[src/rtl/apb_master_bridge.sv]
// APB3/APB4 requester bridge.
// Converts single-beat command requests into APB SETUP/ACCESS transfers,
// honours completer wait states, returns read data and error status, and
// aborts with a timeout error when the completer stalls too long.
// One transfer is outstanding at a time.
module apb_master_bridge #(
  parameter int ADDR_W  = 32,
  parameter int DATA_W  = 32,
  parameter int TIMEOUT = 16,  // ACCESS cycles with pready low before abort; 0 disables
  parameter int TO_W    = 8    // wait counter width; must hold TIMEOUT
) (
  input  logic                pclk,
  input  logic                presetn,
  // command side
  input  logic                cmd_valid,
  output logic                cmd_ready,
  input  logic                cmd_write,
  input  logic [ADDR_W-1:0]   cmd_addr,
  input  logic [DATA_W-1:0]   cmd_wdata,
  input  logic [DATA_W/8-1:0] cmd_strb,
  input  logic [2:0]          cmd_prot,
  // response side
  output logic                rsp_valid,
  output logic [DATA_W-1:0]   rsp_rdata,
  output logic                rsp_err,
  output logic                rsp_timeout,
  output logic                busy,
  // APB requester
  output logic                psel,
  output logic                penable,
  output logic                pwrite,
  output logic [ADDR_W-1:0]   paddr,
  output logic [DATA_W-1:0]   pwdata,
  output logic [DATA_W/8-1:0] pstrb,
  output logic [2:0]          pprot,
  input  logic                pready,
  input  logic                pslverr,
  input  logic [DATA_W-1:0]   prdata
);

  typedef enum logic [1:0] {
    ST_IDLE   = 2'd0,
    ST_SETUP  = 2'd1,
    ST_ACCESS = 2'd2
  } state_t;

  // Abort fires at the end of the TIMEOUT-th stalled ACCESS cycle, i.e. when
  // the counter of previously stalled cycles equals TIMEOUT-1.
  localparam bit            TO_EN   = (TIMEOUT > 0);
  localparam logic [TO_W-1:0] TO_LAST = TO_W'((TIMEOUT > 0) ? TIMEOUT - 1 : 0);
  localparam logic [TO_W-1:0] TO_MAX  = '1;

  state_t              r_state;
  logic [TO_W-1:0]     r_wait_cnt;
  logic                r_psel;
  logic                r_penable;
  logic                r_pwrite;
  logic [ADDR_W-1:0]   r_paddr;
  logic [DATA_W-1:0]   r_pwdata;
  logic [DATA_W/8-1:0] r_pstrb;
  logic [2:0]          r_pprot;
  logic                r_rsp_valid;
  logic [DATA_W-1:0]   r_rsp_rdata;
  logic                r_rsp_err;
  logic                r_rsp_timeout;

  // Transfer sequencer: phase state, APB request registers and response registers.
  always_ff @(posedge pclk or negedge presetn) begin
    // NOTE: the address/data holding registers are reset too, because every
    // output must read 0 while in reset; plain storage arrays would not need it.
    if (!presetn) begin
      r_state       <= ST_IDLE;
      r_wait_cnt    <= '0;
      r_psel        <= 1'b0;
      r_penable     <= 1'b0;
      r_pwrite      <= 1'b0;
      r_paddr       <= '0;
      r_pwdata      <= '0;
      r_pstrb       <= '0;
      r_pprot       <= '0;
      r_rsp_valid   <= 1'b0;
      r_rsp_rdata   <= '0;
      r_rsp_err     <= 1'b0;
      r_rsp_timeout <= 1'b0;
    end else begin
      // NOTE: non-blocking assignments throughout, so every register sees the
      // pre-edge values of the others; this default makes rsp_valid a 1-cycle pulse.
      r_rsp_valid <= 1'b0;
      case (r_state)
        ST_IDLE: begin
          if (cmd_valid) begin
            r_pwrite   <= cmd_write;
            r_paddr    <= cmd_addr;
            r_pwdata   <= cmd_wdata;
            r_pstrb    <= cmd_write ? cmd_strb : '0;
            r_pprot    <= cmd_prot;
            r_wait_cnt <= '0;
            r_psel     <= 1'b1;
            r_state    <= ST_SETUP;
          end
        end

        ST_SETUP: begin
          r_penable <= 1'b1;
          r_state   <= ST_ACCESS;
        end

        ST_ACCESS: begin
          if (pready) begin
            r_rsp_rdata   <= r_pwrite ? '0 : prdata;
            r_rsp_err     <= pslverr;
            r_rsp_timeout <= 1'b0;
            r_rsp_valid   <= 1'b1;
            r_psel        <= 1'b0;
            r_penable     <= 1'b0;
            r_state       <= ST_IDLE;
          end else if (TO_EN && (r_wait_cnt == TO_LAST)) begin
            r_rsp_rdata   <= '0;
            r_rsp_err     <= 1'b1;
            r_rsp_timeout <= 1'b1;
            r_rsp_valid   <= 1'b1;
            r_psel        <= 1'b0;
            r_penable     <= 1'b0;
            r_state       <= ST_IDLE;
          end else if (r_wait_cnt != TO_MAX) begin
            // Saturate rather than wrap so a disabled timeout never aliases.
            r_wait_cnt <= r_wait_cnt + 1'b1;
          end
        end

        default: begin
          r_psel    <= 1'b0;
          r_penable <= 1'b0;
          r_state   <= ST_IDLE;
        end
      endcase
    end
  end

  // Handshake flags decode directly from the state register.
  assign cmd_ready   = (r_state == ST_IDLE);
  assign busy        = (r_state != ST_IDLE);

  assign psel        = r_psel;
  assign penable     = r_penable;
  assign pwrite      = r_pwrite;
  assign paddr       = r_paddr;
  assign pwdata      = r_pwdata;
  assign pstrb       = r_pstrb;
  assign pprot       = r_pprot;

  assign rsp_valid   = r_rsp_valid;
  assign rsp_rdata   = r_rsp_rdata;
  assign rsp_err     = r_rsp_err;
  assign rsp_timeout = r_rsp_timeout;

endmodule

[config.mk]
export PLATFORM = ihp-sg13g2
export DESIGN_NAME = apb_master_bridge
export DESIGN_NICKNAME = d
export VERILOG_FILES = /design/src/rtl/apb_master_bridge.sv
export SDC_FILE = /design/constraint.sdc
export NUM_CORES = 1
export LEC_CHECK = 0
export ABC_CLOCK_PERIOD_IN_PS = 2000
export BUFFER_PORTS_ARGS = -buffer_cell sg13g2_buf_1
export CELL_PAD_IN_SITES_DETAIL_PLACEMENT = 0
export CELL_PAD_IN_SITES_GLOBAL_PLACEMENT = 1
export CORE_UTILIZATION = 43
export CTS_CLUSTER_DIAMETER = 30
export CTS_CLUSTER_SIZE = 5
export DETAILED_ROUTE_END_ITERATION = 8
export GPL_TIMING_DRIVEN = 0
export PLACE_DENSITY = 0.91
export SETUP_SLACK_MARGIN = 0.1
export SLEW_MARGIN = 10
export SYNTH_ARGS = -nofsm -noshare
export SYNTH_HDL_FRONTEND = slang
export SYNTH_SLANG_ARGS = --single-unit
export TNS_END_PERCENT = 5
[constraint.sdc]
create_clock -name pclk -period 2 [get_ports pclk]
set_clock_uncertainty 0.2 [all_clocks]
set_input_delay 0.2 -clock pclk [delete_from_list [all_inputs] [get_ports pclk]]
set_output_delay 0.2 -clock pclk [all_outputs]
set_load 0.05 [all_outputs]
==> results of run 1 <==
repair_timing:
action / in CTS / in global routing
resized for setup: 0 / 1
setup buffers: 0 / 0
hold endpoints to repair: 110 / 0
endpoints found under the setup margin: 0 / 25
hold buffers: 112 / 0
worst min-delay path by stage:
stage,startpoint,end,slack [ns],cells past startpoint
4_1_cts,pstrb[1],pstrb[1],0.09,2
2_1_floorplan,presetn,paddr[0],0.1,0
3_5_place_dp,pstrb[2],pstrb[2],0.08,2
3_3_place_gp,pstrb[2],pstrb[2],0.07,2
5_1_grt,pstrb[3],pstrb[3],0.10,2
6_report,pstrb[2],pstrb[2],0.09,2
kinds of logic after synthesis:
group,after synthesis,synth area share
simple gates,81,0.0826
compound gates,28,0.0308
flops,119,0.648
buf+inv,27,0.0369
mux,100,0.202
placed cells by master, fill, tap and decap left out, types with 17 or more instances in the layout:
| cell | n |
|---|---|
| sg13g2_and2_1 | 33 |
| sg13g2_nand2_1 | 18 |
| sg13g2_inv_1 | 19 |
| sg13g2_dfrbpq_1 | 119 |
| sg13g2_o21ai_1 | 17 |
| sg13g2_buf_16 | 19 |
| sg13g2_mux2_1 | 98 |
| sg13g2_dlygate4sd3_1 | 112 |
| sg13g2_buf_1 | 259 |
| sg13g2_buf_8 | 34 |
metal layers:
layer   global-route usage  up-vias  part of all wire
Metal1                   -     2183                 -
Metal3               0.150      105              0.41
Metal4             0.00182        0             0.027
Metal5                   0        -                 0
Metal2               0.285     2178              0.57
state kept, by name (all words and copies together) (netlist names), 2 cells and up:
name        flops
paddr          32
pwdata         32
rsp_rdata      32
r_wait_cnt      8
pstrb           4
pprot           3
r_state         2
critical path: stages (launching register included):
cell and delay (ns):
sg13g2_dfrbpq_1 0.18, sg13g2_buf_8 0.07, sg13g2_buf_1 0.15, sg13g2_and4_2 0.26, sg13g2_nand2_2 0.08, sg13g2_a21o_2 0.20, sg13g2_inv_8 0.06, sg13g2_buf_16 0.08
sg13g2_buf_1 0.21, sg13g2_mux2_1 0.22
stage by stage:
stage / total power (uW) / area, um^2 / setup slack [ns]
finish: 12200 / 14200 / 0.143
detailed placement: 8660 / 10900 / 0.158
floorplan: 7650 / 9000 / 0.513
CTS: 12200 / 14200 / 0.151
global route: 12600 / 14200 / 0.0340
global placement: 8550 / 10600 / -1.35
synthesized netlist by cell type:
library cell,instances,area [um^2]
sg13g2_dfrbpq_1,119,5830
sg13g2_mux2_1,98,1780
sg13g2_and2_1,33,299
sg13g2_nand2_1,18,131
sg13g2_o21ai_1,17,154
sg13g2_inv_1,10,54.4
sg13g2_buf_2,7,63.5
sg13g2_nor2_1,7,50.8
sg13g2_nand3_1,6,54.4
sg13g2_a21oi_1,5,45.4
sg13g2_buf_1,5,36.3
sg13g2_nand4_1,5,54.4
sg13g2_buf_16,3,136
sg13g2_a221oi_1,2,29.0
sg13g2_a22oi_1,2,21.7
sg13g2_mux2_2,2,39.9
sg13g2_nor2b_1,2,18.1
sg13g2_or4_1,2,29.0
sg13g2_a21o_1,1,12.7
sg13g2_a21o_2,1,14.5
sg13g2_and4_2,1,16.3
sg13g2_buf_8,1,23.6
sg13g2_inv_8,1,18.1
sg13g2_nand2_2,1,10.9
sg13g2_nand2b_1,1,9.07
sg13g2_nand2b_2,1,14.5
sg13g2_nand3b_1,1,12.7
sg13g2_nor4_2,1,21.8
sg13g2_or2_1,1,9.07
sg13g2_or3_1,1,12.7
layout make-up:
class                   count  area, um^2
fillers                   798        5900
flip-flops and latches    119        5830
repair buffers            367        3680
multi-input cells         209        2840
clock buffers              49        1500
plain buffers              16         259
inverters                  11        72.6
clock inverters             9        49.0
where the power goes:
| part | switching (uW) | internal, uW |
|---|---|---|
| clock | 954 | 2380 |
| sequential | 377 | 4620 |
| combinational | 2580 | 1310 |
==> summary.md, run 1 <==
| Metric | Value |
|---|---|
| Flip-flop and latch count after synthesis | `119` |
| Part of the cycle the worst path needs | `0.928` |
| Total nets after synthesis | `464` |
| Routability congestion estimate from global placement | `0.582` |
| Global-route wire length before repair | `37.6 mm` |
| Number of max-fanout violations in the final report | `1` |
| Final worst path period need | `1.86 ns` |
| Register clock-pin slew on the reported worst setup and hold paths | `0.02 ns` |
| Metal4 routed WL | `679 um` |
| Post-synthesis cell area | `~9000 um^2` |
| Setup slack of the most critical reg-to-reg path | `0.14 ns` |
| Die Outline Area | `roughly 32000 um^2` |
| Worst min path class | `reg -> reg` |
| Post-Synthesis Cells | `around 360` |
| Worst IR drop on VDD | `about 6.6 mV` |
| WL Metal2 | `14.4 mm` |
| Avg WL per Cell | `between 30 and 40 um` |
| Via/cell ratio | `5.73` |
| Measured slew at the worst slew-check pin | `0.328 ns` |
| Area of the core region | `around 20000 um^2` |
| Crit path launch type | `flop` |
| Worst slew slack as a fraction of its limit | `0.869` |
| Endpoint of the lowest-slack register-to-register path | `rsp_rdata[7]` |
| Via Count | `4466` |
| Clock tree root buffer cell | `sg13g2_buf_8` |
| Required time of the critical path | `2.03 ns` |
| Max_cap viols | `0` |
| Clock tree from TritonCTS | `built` |
| Number of port buffers | `approximately 220` |
| Min Hold Slack | `0.0892 ns` |
| Share of the core filled with cells in the final layout | `0.707` |
| Detailed-routing iteration count for the pre-antenna-repair pass | `4` |
| Number of tapcells | `0` |
| Final nets | `882` |
| Highest fanout seen on the critical path | `8` |
| Area added between synthesis and finish | `58.2%` |
| Setup repair after global routing missed its margin | `true` |
| Post-Layout Cell Count | `between 700 and 800` |
| Violations in the final reports | `max-fanout violations` |
| Synthesis warning total | `1` |
| Fraction of the yosys area taken by sequential cells | `0.648` |
| Number of distinct library cells after synthesis | `30` |
| Final hold violation count | `0` |
| GRT overflow | `0` |
| Critical setup path kind | `reg -> reg` |
| Cts bufs inserted | `49` |
| Launch point of the worst path | `r_wait_cnt[0]` |
| Outcome | `complete, but fails checks` |
| HPWL Detailed | `16.3 mm` |
| Violation count after the first detailed-routing iteration | `~260` |
| Skew-Pair Late Insertion Delay | `approximately 0.36 ns` |
| Maximum count of clock buffers along a single path | `3` |
| Summed negative setup slack over all endpoints | `0 ns` |
| Std cell rows | `37` |
| Leakage power summed over all cells | `~0.52 uW` |
| Number of antenna violations at the first check in global routing | `0` |
| Setup Viol. Count Final | `0` |
| Termination of the worst setup path | `rsp_rdata[7]` |
| Count of nets left with antenna violations after detail routing | `0` |
| R2r worst-path depth | `9` |
| Number of H-tree branching levels | `5` |
| Top Ports | `220` |
| Initial Util | `0.447` |
| Post-Route WL | `25.5 mm` |
| Die H | `180 um` |
| Antenna cell count | `0` |
| Final-report max-slew violation count | `0` |
| Total placed cells including tap cells | `610` |
| DRC violations left | `0` |
| GRT Resource Usage Total | `0.106` |
| Length of routed Metal3 wiring | `roughly 10 mm` |
| Clock sinks | `around 120` |
| Crit Reg-Reg Startpoint | `r_wait_cnt[0]` |
| Largest net degree at the start of global routing | `17` |
| Proportion of layout cells with a drive suffix above 1 | `0.0885` |
| CP Data Arrival Time | `1.89 ns` |
| Die width | `approximately 180 um` |
| Vias in the first global route | `4817` |
| Maximum clock frequency | `539 MHz` |
| Crit path capture type | `flop` |
| PwrDens | `858 nW/um^2` |
| Per-instance average area after synthesis | `25.4 um^2` |
(Power assumes the default switching activity.)
==> run 2: changes to the inputs <==
--- a/config.mk
+++ b/config.mk
@@ -15,6 +15,7 @@
 export DETAILED_ROUTE_END_ITERATION = 8
 export GPL_TIMING_DRIVEN = 0
 export PLACE_DENSITY = 0.91
+export REMOVE_ABC_BUFFERS = 1
 export SETUP_SLACK_MARGIN = 0.1
 export SLEW_MARGIN = 10
 export SYNTH_ARGS = -nofsm -noshare
==> run 2 against run 1 <==
The run still ends with max-fanout violations unresolved. Design area shrank 1.2%. Die area is the same. Global-route usage shrank 0.46 points. Largest power group unchanged. Flip-flop and latch count is the same. Wire length shrank 4.4%. Combinational power shrank 3%. Clock-buffer cell count is the same. Register-to-register slack gained 0.17 ns. Final cell count shrank 0.64%.
==> summary.md, run 2 (same netlist as run 1, synthesis figures left out) <==
| Metric | Value |
|---|---|
| Ordered cell list for the critical path | `nor2_1 > nand2_1 > buf_1 > buf_1 > buf_1 > mux2_1` |
| Most used routing layer | `Metal2` |
| Via/cell ratio | `~5.6` |
| Number of filler cells placed in the layout | `around 800` |
| Global-route track usage on Metal4 | `0.00447` |
| Std cell rows | `37` |
| Crit path launch type | `flop` |
| Part of the cycle the worst path needs | `0.842` |
| Measured slew at the worst slew-check pin | `between 0.2 and 0.3 ns` |
| Crit Reg-Reg Startpoint | `r_state[1]` |
| Commonest non-fill, non-tap cell in the layout | `sg13g2_buf_1` |
| Maximum count of clock buffers along a single path | `3` |
| Cts bufs inserted | `49` |
| HPWL Detailed | `16.1 mm` |
| Register clock-pin slew on the reported worst setup and hold paths | `about 0.030 ns` |
| Worst IR drop on VDD | `10.2 mV` |
| Via Count | `approximately 4400` |
| Antenna cell count | `0` |
| Clock tree root buffer cell | `sg13g2_buf_8` |
| Max_cap viols | `0` |
| Worst Hold Endpoint | `pstrb[1]` |
| Metal2 global-route usage | `0.276` |
| Global-route wire length before repair | `36.1 mm` |
| Most numerous cell on the critical path | `sg13g2_buf_1` |
| Count of nets left with antenna violations after detail routing | `0` |
| Worst slew slack as a fraction of its limit | `0.881` |
| PwrDens | `858 nW/um^2` |
| Vias in the first global route | `~4700` |
| Final hold violation count | `0` |
| Number of port buffers | `roughly 220` |
| Metal3 usage | `0.139` |
| Endpoint of the lowest-slack register-to-register path | `paddr[13]` |
| WL Metal2 | `about 14 mm` |
| Proportion of layout cells with a drive suffix above 1 | `0.0761` |
| Number of H-tree branching levels | `5` |
| Violation count after the first detailed-routing iteration | `308` |
| Overall power consumption | `12100 uW` |
| Setup slack of the most critical reg-to-reg path | `approximately 0.32 ns` |
| Leading cell types in the layout, fill and taps excluded | `264 x sg13g2_buf_1, 119 x sg13g2_dfrbpq_1, 112 x sg13g2_dlygate4sd3_1` |
| Clock sinks | `roughly 120` |
| Highest fanout seen on the critical path | `8` |
| Die H | `180 um` |
| Post-Route WL | `around 24 mm` |
| Routability congestion estimate from global placement | `0.560` |
| Required time of the critical path | `2.04 ns` |
| Worst min path class | `reg -> reg` |
| Worst setup slack before clock tree synthesis | `-0.0308 ns` |
| Final nets | `just under 900` |
| Master of the slowest instance on the critical path | `sg13g2_buf_1` |
| Metal4 routed WL | `849 um` |
| Area added between synthesis and finish | `56.2%` |
| Reg area | `about 5800 um^2` |
| Setup repair after global routing missed its margin | `false` |
| Skew-Pair Late Insertion Delay | `roughly 0.36 ns` |
| Die Outline Area | `32300 um^2` |
| Number of max-fanout violations in the final report | `1` |
| Critical setup path kind | `reg -> reg` |
| Outcome | `complete, but fails checks` |
| Multi-input combinational cell area | `between 2000 and 3000 um^2` |
| Leakage power summed over all cells | `0.533 uW` |
| Avg WL per Cell | `31.5 um` |
| DRC violations left | `0` |
| Number of tapcells | `0` |
| Final worst path period need | `1.68 ns` |
| Post-route worst setup slack | `0.317 ns` |
| Largest net degree at the start of global routing | `17` |
| Clock tree from TritonCTS | `built` |
| Detailed-routing iteration count for the pre-antenna-repair pass | `4` |
| Initial Util | `0.447` |
| Slowest Stage Delay on Critical Path | `0.27 ns` |
| Summed negative setup slack over all endpoints | `0 ns` |
| Area of the core region | `20100 um^2` |
| GRT Resource Usage Total | `0.101` |
| Maximum clock frequency | `594 MHz` |
| Violations in the final reports | `max-fanout violations` |
| R2r worst-path depth | `6` |
| Number of antenna violations at the first check in global routing | `0` |
| Length of routed Metal3 wiring | `9.49 mm` |
| Crit path capture type | `flop` |
| CP Data Arrival Time | `1.72 ns` |
| Setup Viol. Count Final | `0` |
| Number of stages on the worst hold path | `2` |
| Min-delay src | `pstrb[1]` |
| GRT overflow | `0` |
| Top Ports | `220` |
| Die width | `approximately 180 um` |
| Final-report max-slew violation count | `0` |
-- run 2: final cells by class --
cell class / count / share of cell area
clock inverter: 9 / 0.00348
inverter: 11 / 0.00516
sequential: 119 / 0.415
multi-input combinational: 209 / 0.202
timing repair buffer: 378 / 0.268
clock buffer: 49 / 0.107
-- run 2: where the power goes --
part	switching, uW	total, uW	internal (uW)
Sequential	363	4980	4620
Clock	935	3310	2380
Combinational	2550	3770	1220
-- run 2: worst max path at each step --
stage | from | to | slack (ns) | cells past startpoint
final | r_state[1] | paddr[13] | 0.32 | 6
after global routing | r_state[1] | paddr[13] | 0.17 | 6
after CTS | r_wait_cnt[1] | rsp_rdata[31] | 0.12 | 8
after detailed placement | r_wait_cnt[1] | rsp_rdata[31] | -0.03 | 8
after global placement | r_state[1] | paddr[3] | -1.33 | 3
after floorplan | r_state[1] | paddr[0] | -1.12 | 3
-- run 2: per-layer routing --
layer,share of wire,up-vias
Metal1,-,2179
Metal5,0.00045,-
Metal2,0.58,2072
Metal3,0.39,111
Metal4,0.035,6
-- run 2: worst max-delay path, delay by kind of cell (launching register included) --
kind / cells / cell delay [ns]
buffers and inverters: 3 / 0.69
multiplexers: 1 / 0.23
AND/OR/NAND/NOR: 2 / 0.23
flip-flops: 1 / 0.23
-- run 2: through the flow --
step / hold slack, ns / instances / util / cell area [um^2]
floorplan: 0.0969 / 339 / - / 8740
global placement: 0.0777 / 558 / 0.513 / 10300
detailed placement: 0.0778 / 606 / 0.530 / 10700
CTS: 0.0841 / 776 / 0.698 / 14100
global route: 0.106 / 775 / 0.698 / 14100
finish: 0.0818 / 775 / 0.698 / 14100
-- run 2: what timing repair did --
action                                 4_1_cts  5_1_grt
hold buffers                               112        0
setup buffers                                0        0
endpoints found under the hold margin      109        0
setup endpoints to repair                   10       11
gates resized for setup                      2        1
==> run 3: changes to the inputs <==
--- a/config.mk
+++ b/config.mk
@@ -5,16 +5,16 @@
 export SDC_FILE = /design/constraint.sdc
 export NUM_CORES = 1
 export LEC_CHECK = 0
-export ABC_CLOCK_PERIOD_IN_PS = 2000
+export ABC_CLOCK_PERIOD_IN_PS = 1670
 export BUFFER_PORTS_ARGS = -buffer_cell sg13g2_buf_1
 export CELL_PAD_IN_SITES_DETAIL_PLACEMENT = 0
 export CELL_PAD_IN_SITES_GLOBAL_PLACEMENT = 1
-export CORE_UTILIZATION = 43
+export CORE_UTILIZATION = 40
 export CTS_CLUSTER_DIAMETER = 30
 export CTS_CLUSTER_SIZE = 5
 export DETAILED_ROUTE_END_ITERATION = 8
 export GPL_TIMING_DRIVEN = 0
-export PLACE_DENSITY = 0.91
+export PLACE_DENSITY = 0.86
 export REMOVE_ABC_BUFFERS = 1
 export SETUP_SLACK_MARGIN = 0.1
 export SLEW_MARGIN = 10
==> constraint.sdc (replaced) <==
create_clock -name pclk -period 1.67 [get_ports pclk]
set_clock_uncertainty 0.2 [all_clocks]
set_input_delay 0.167 -clock pclk [delete_from_list [all_inputs] [get_ports pclk]]
set_output_delay 0.167 -clock pclk [all_outputs]
set_load 0.05 [all_outputs]
==> run 3 against run 2 <==
The flow still finishes with violations (max-fanout violations). Utilization down 5.2 points. Sequential power increased by 20%. Global-route usage down 0.67 points. Power rose by 20%. Worst setup slack lost 0.17 ns. Non-clock buffer count up 5. Design area increased by 1.1%. Largest power group unchanged.
==> summary.md, run 3 (same netlist as run 1, synthesis figures left out) <==
| Metric | Value |
|---|---|
| Overall power consumption | `14500 uW` |
| Number of port buffers | `219` |
| Cts bufs inserted | `49` |
| Clock tree root buffer cell | `sg13g2_buf_8` |
| Count of nets left with antenna violations after detail routing | `0` |
| Final nets | `882` |
| Final hold violation count | `0` |
| Number of H-tree branching levels | `5` |
| Post-Route WL | `24.0 mm` |
| GRT Resource Usage Total | `0.0943` |
| Leading cell types in the layout, fill and taps excluded | `256 x sg13g2_buf_1, 119 x sg13g2_dfrbpq_1, 112 x sg13g2_dlygate4sd3_1` |
| Master of the slowest instance on the critical path | `sg13g2_dfrbpq_1` |
| Violations in the final reports | `max-fanout violations` |
| Number of antenna violations at the first check in global routing | `0` |
| Number of max-fanout violations in the final report | `1` |
| Crit path launch type | `flop` |
| Setup repair after global routing missed its margin | `true` |
| Top Ports | `220` |
| Required time of the critical path | `1.72 ns` |
| Number of tapcells | `0` |
| Detailed-routing iteration count for the pre-antenna-repair pass | `4` |
| Die Outline Area | `34200 um^2` |
| Total placed cells including tap cells | `606` |
| Worst slew slack as a fraction of its limit | `0.894` |
| Routability congestion estimate from global placement | `0.568` |
| Area added between synthesis and finish | `57.9%` |
| Final worst path period need | `1.52 ns` |
| Proportion of layout cells with a drive suffix above 1 | `0.0936` |
| Via Count | `4320` |
| PwrDens | `1020 nW/um^2` |
| Number of filler cells placed in the layout | `966` |
| Post-route cell area | `14200 um^2` |
| Die H | `between 150 and 200 um` |
| Max_cap viols | `0` |
| Highest fanout seen on the critical path | `8` |
| Crit path capture type | `flop` |
| Final-report max-slew violation count | `0` |
| Worst min path class | `in -> async` |
| Clock tree from TritonCTS | `built` |
| Area post-placement | `10700 um^2` |
| Outcome | `complete, but fails checks` |
| Ordered cell list for the critical path | `nor2_1 > nand2_1 > buf_2 > buf_1 > buf_2 > buf_2 > mux2_1` |
| Maximum count of clock buffers along a single path | `3` |
| Vias in the first global route | `4678` |
| Worst path buffer plus inverter count | `4` |
| Critical setup path kind | `reg -> reg` |
| Setup Viol. Count Final | `0` |
| Slowest Stage Delay on Critical Path | `~0.22 ns` |
| Length of routed Metal3 wiring | `9.76 mm` |
| GRT overflow | `0` |
| Initial Util | `0.409` |
| HPWL Detailed | `roughly 16 mm` |
| Clock sinks | `119` |
| Die width | `roughly 190 um` |
| Violation count after the first detailed-routing iteration | `274` |
| Skew-Pair Late Insertion Delay | `0.35 ns` |
| Antenna cell count | `0` |
| Register clock-pin slew on the reported worst setup and hold paths | `0.03 ns` |
| CP Data Arrival Time | `roughly 1.6 ns` |
| Global-route wire length before repair | `36.2 mm` |
| CP delay by family, top | `buffers and inverters` |
| Part of the cycle the worst path needs | `0.910` |
| Commonest non-fill, non-tap cell in the layout | `sg13g2_buf_1` |
| Post-Layout Cell Count | `780` |
| Worst IR drop on VDD | `between 10 and 15 mV` |
| Measured slew at the worst slew-check pin | `0.265 ns` |
| Std cell rows | `39` |
| Avg WL per Cell | `just over 30 um` |
| Metal4 routed WL | `540 um` |
| Largest net degree at the start of global routing | `17` |
| Area of the core region | `22000 um^2` |
| Most numerous cell on the critical path | `sg13g2_buf_2` |
| Via/cell ratio | `5.54` |
| WL Metal2 | `13.7 mm` |
| Leakage power summed over all cells | `0.638 uW` |
| DRC violations left | `0` |
| Maximum clock frequency | `658 MHz` |
==> run 3: cell types whose count changed in the layout (fill, tap and decap cells not counted) <==
cell / delta
sg13g2_nor2_2: +1
sg13g2_buf_4: +5
sg13g2_nor2_1: -1
sg13g2_buf_2: +4
sg13g2_buf_8: +4
sg13g2_buf_1: -8
==> run 3: routing by layer <==
layer,global-route usage,share of wire,vias to the layer above
Metal1,-,-,2189
Metal2,0.251,0.57,2034
Metal3,0.137,0.41,97
Metal4,0.00171,0.022,0
Metal5,0,0,-
==> run 3: worst register-to-register path: cells and delay by family (launching register included) <==
kind	cells	stage delay, ns
buffers and inverters	4	0.53
and+or+nand+nor	2	0.29
muxes	1	0.17
DFF	1	0.22
==> run 3: path summary, 6_finish.rpt <==
path                       startpoint             to  depth (start not counted)  slack (ns)
min in group pclk            pstrb[2]       pstrb[2]                          2        0.08
min reg2reg                  pstrb[2]       pstrb[2]                          2        0.08
max reg2reg                r_state[1]       paddr[0]                          7        0.15
min                           presetn  rsp_rdata[10]                          3        0.07
max in group asynchronous     presetn   rsp_rdata[0]                          5        0.61
max                        r_state[1]       paddr[0]                          7        0.15
==> run 3: repair_timing <==
action	in CTS	in global routing
gates resized for setup	22	8
hold endpoints to repair	116	0
hold buffers	112	0
setup buffers	0	4
endpoints found under the setup margin	67	56
pin swaps	1	0
==> run 3: cell type report <==
cell class              instances  area (um^2)  area share
repair buffers                383         3910       0.275
clock inverters                 9         49.0     0.00345
inverters                      11         72.6     0.00511
clock buffers                  49         1500       0.106
flip-flops and latches        119         5830       0.410
multi-input cells             209         2840       0.200
==> run 3: metrics by stage <==
stage	utilization	setup TNS [ns]	hold WS, ns	worst slack [ns]
finish	0.646	0	0.0708	0.151
CTS	0.643	0	0.0846	0.0830
detailed placement	0.485	-7.27	0.0779	-0.236
floorplan	-	-111.15	0.0639	-1.45
global route	0.646	0	0.0548	0.0760
global placement	0.469	-328.42	0.0778	-1.68
==> run 3: report_power, final <==
group / internal (uW) / switching [uW]
logic: 1550 / 3050
clock network: 2850 / 1120
registers: 5530 / 427
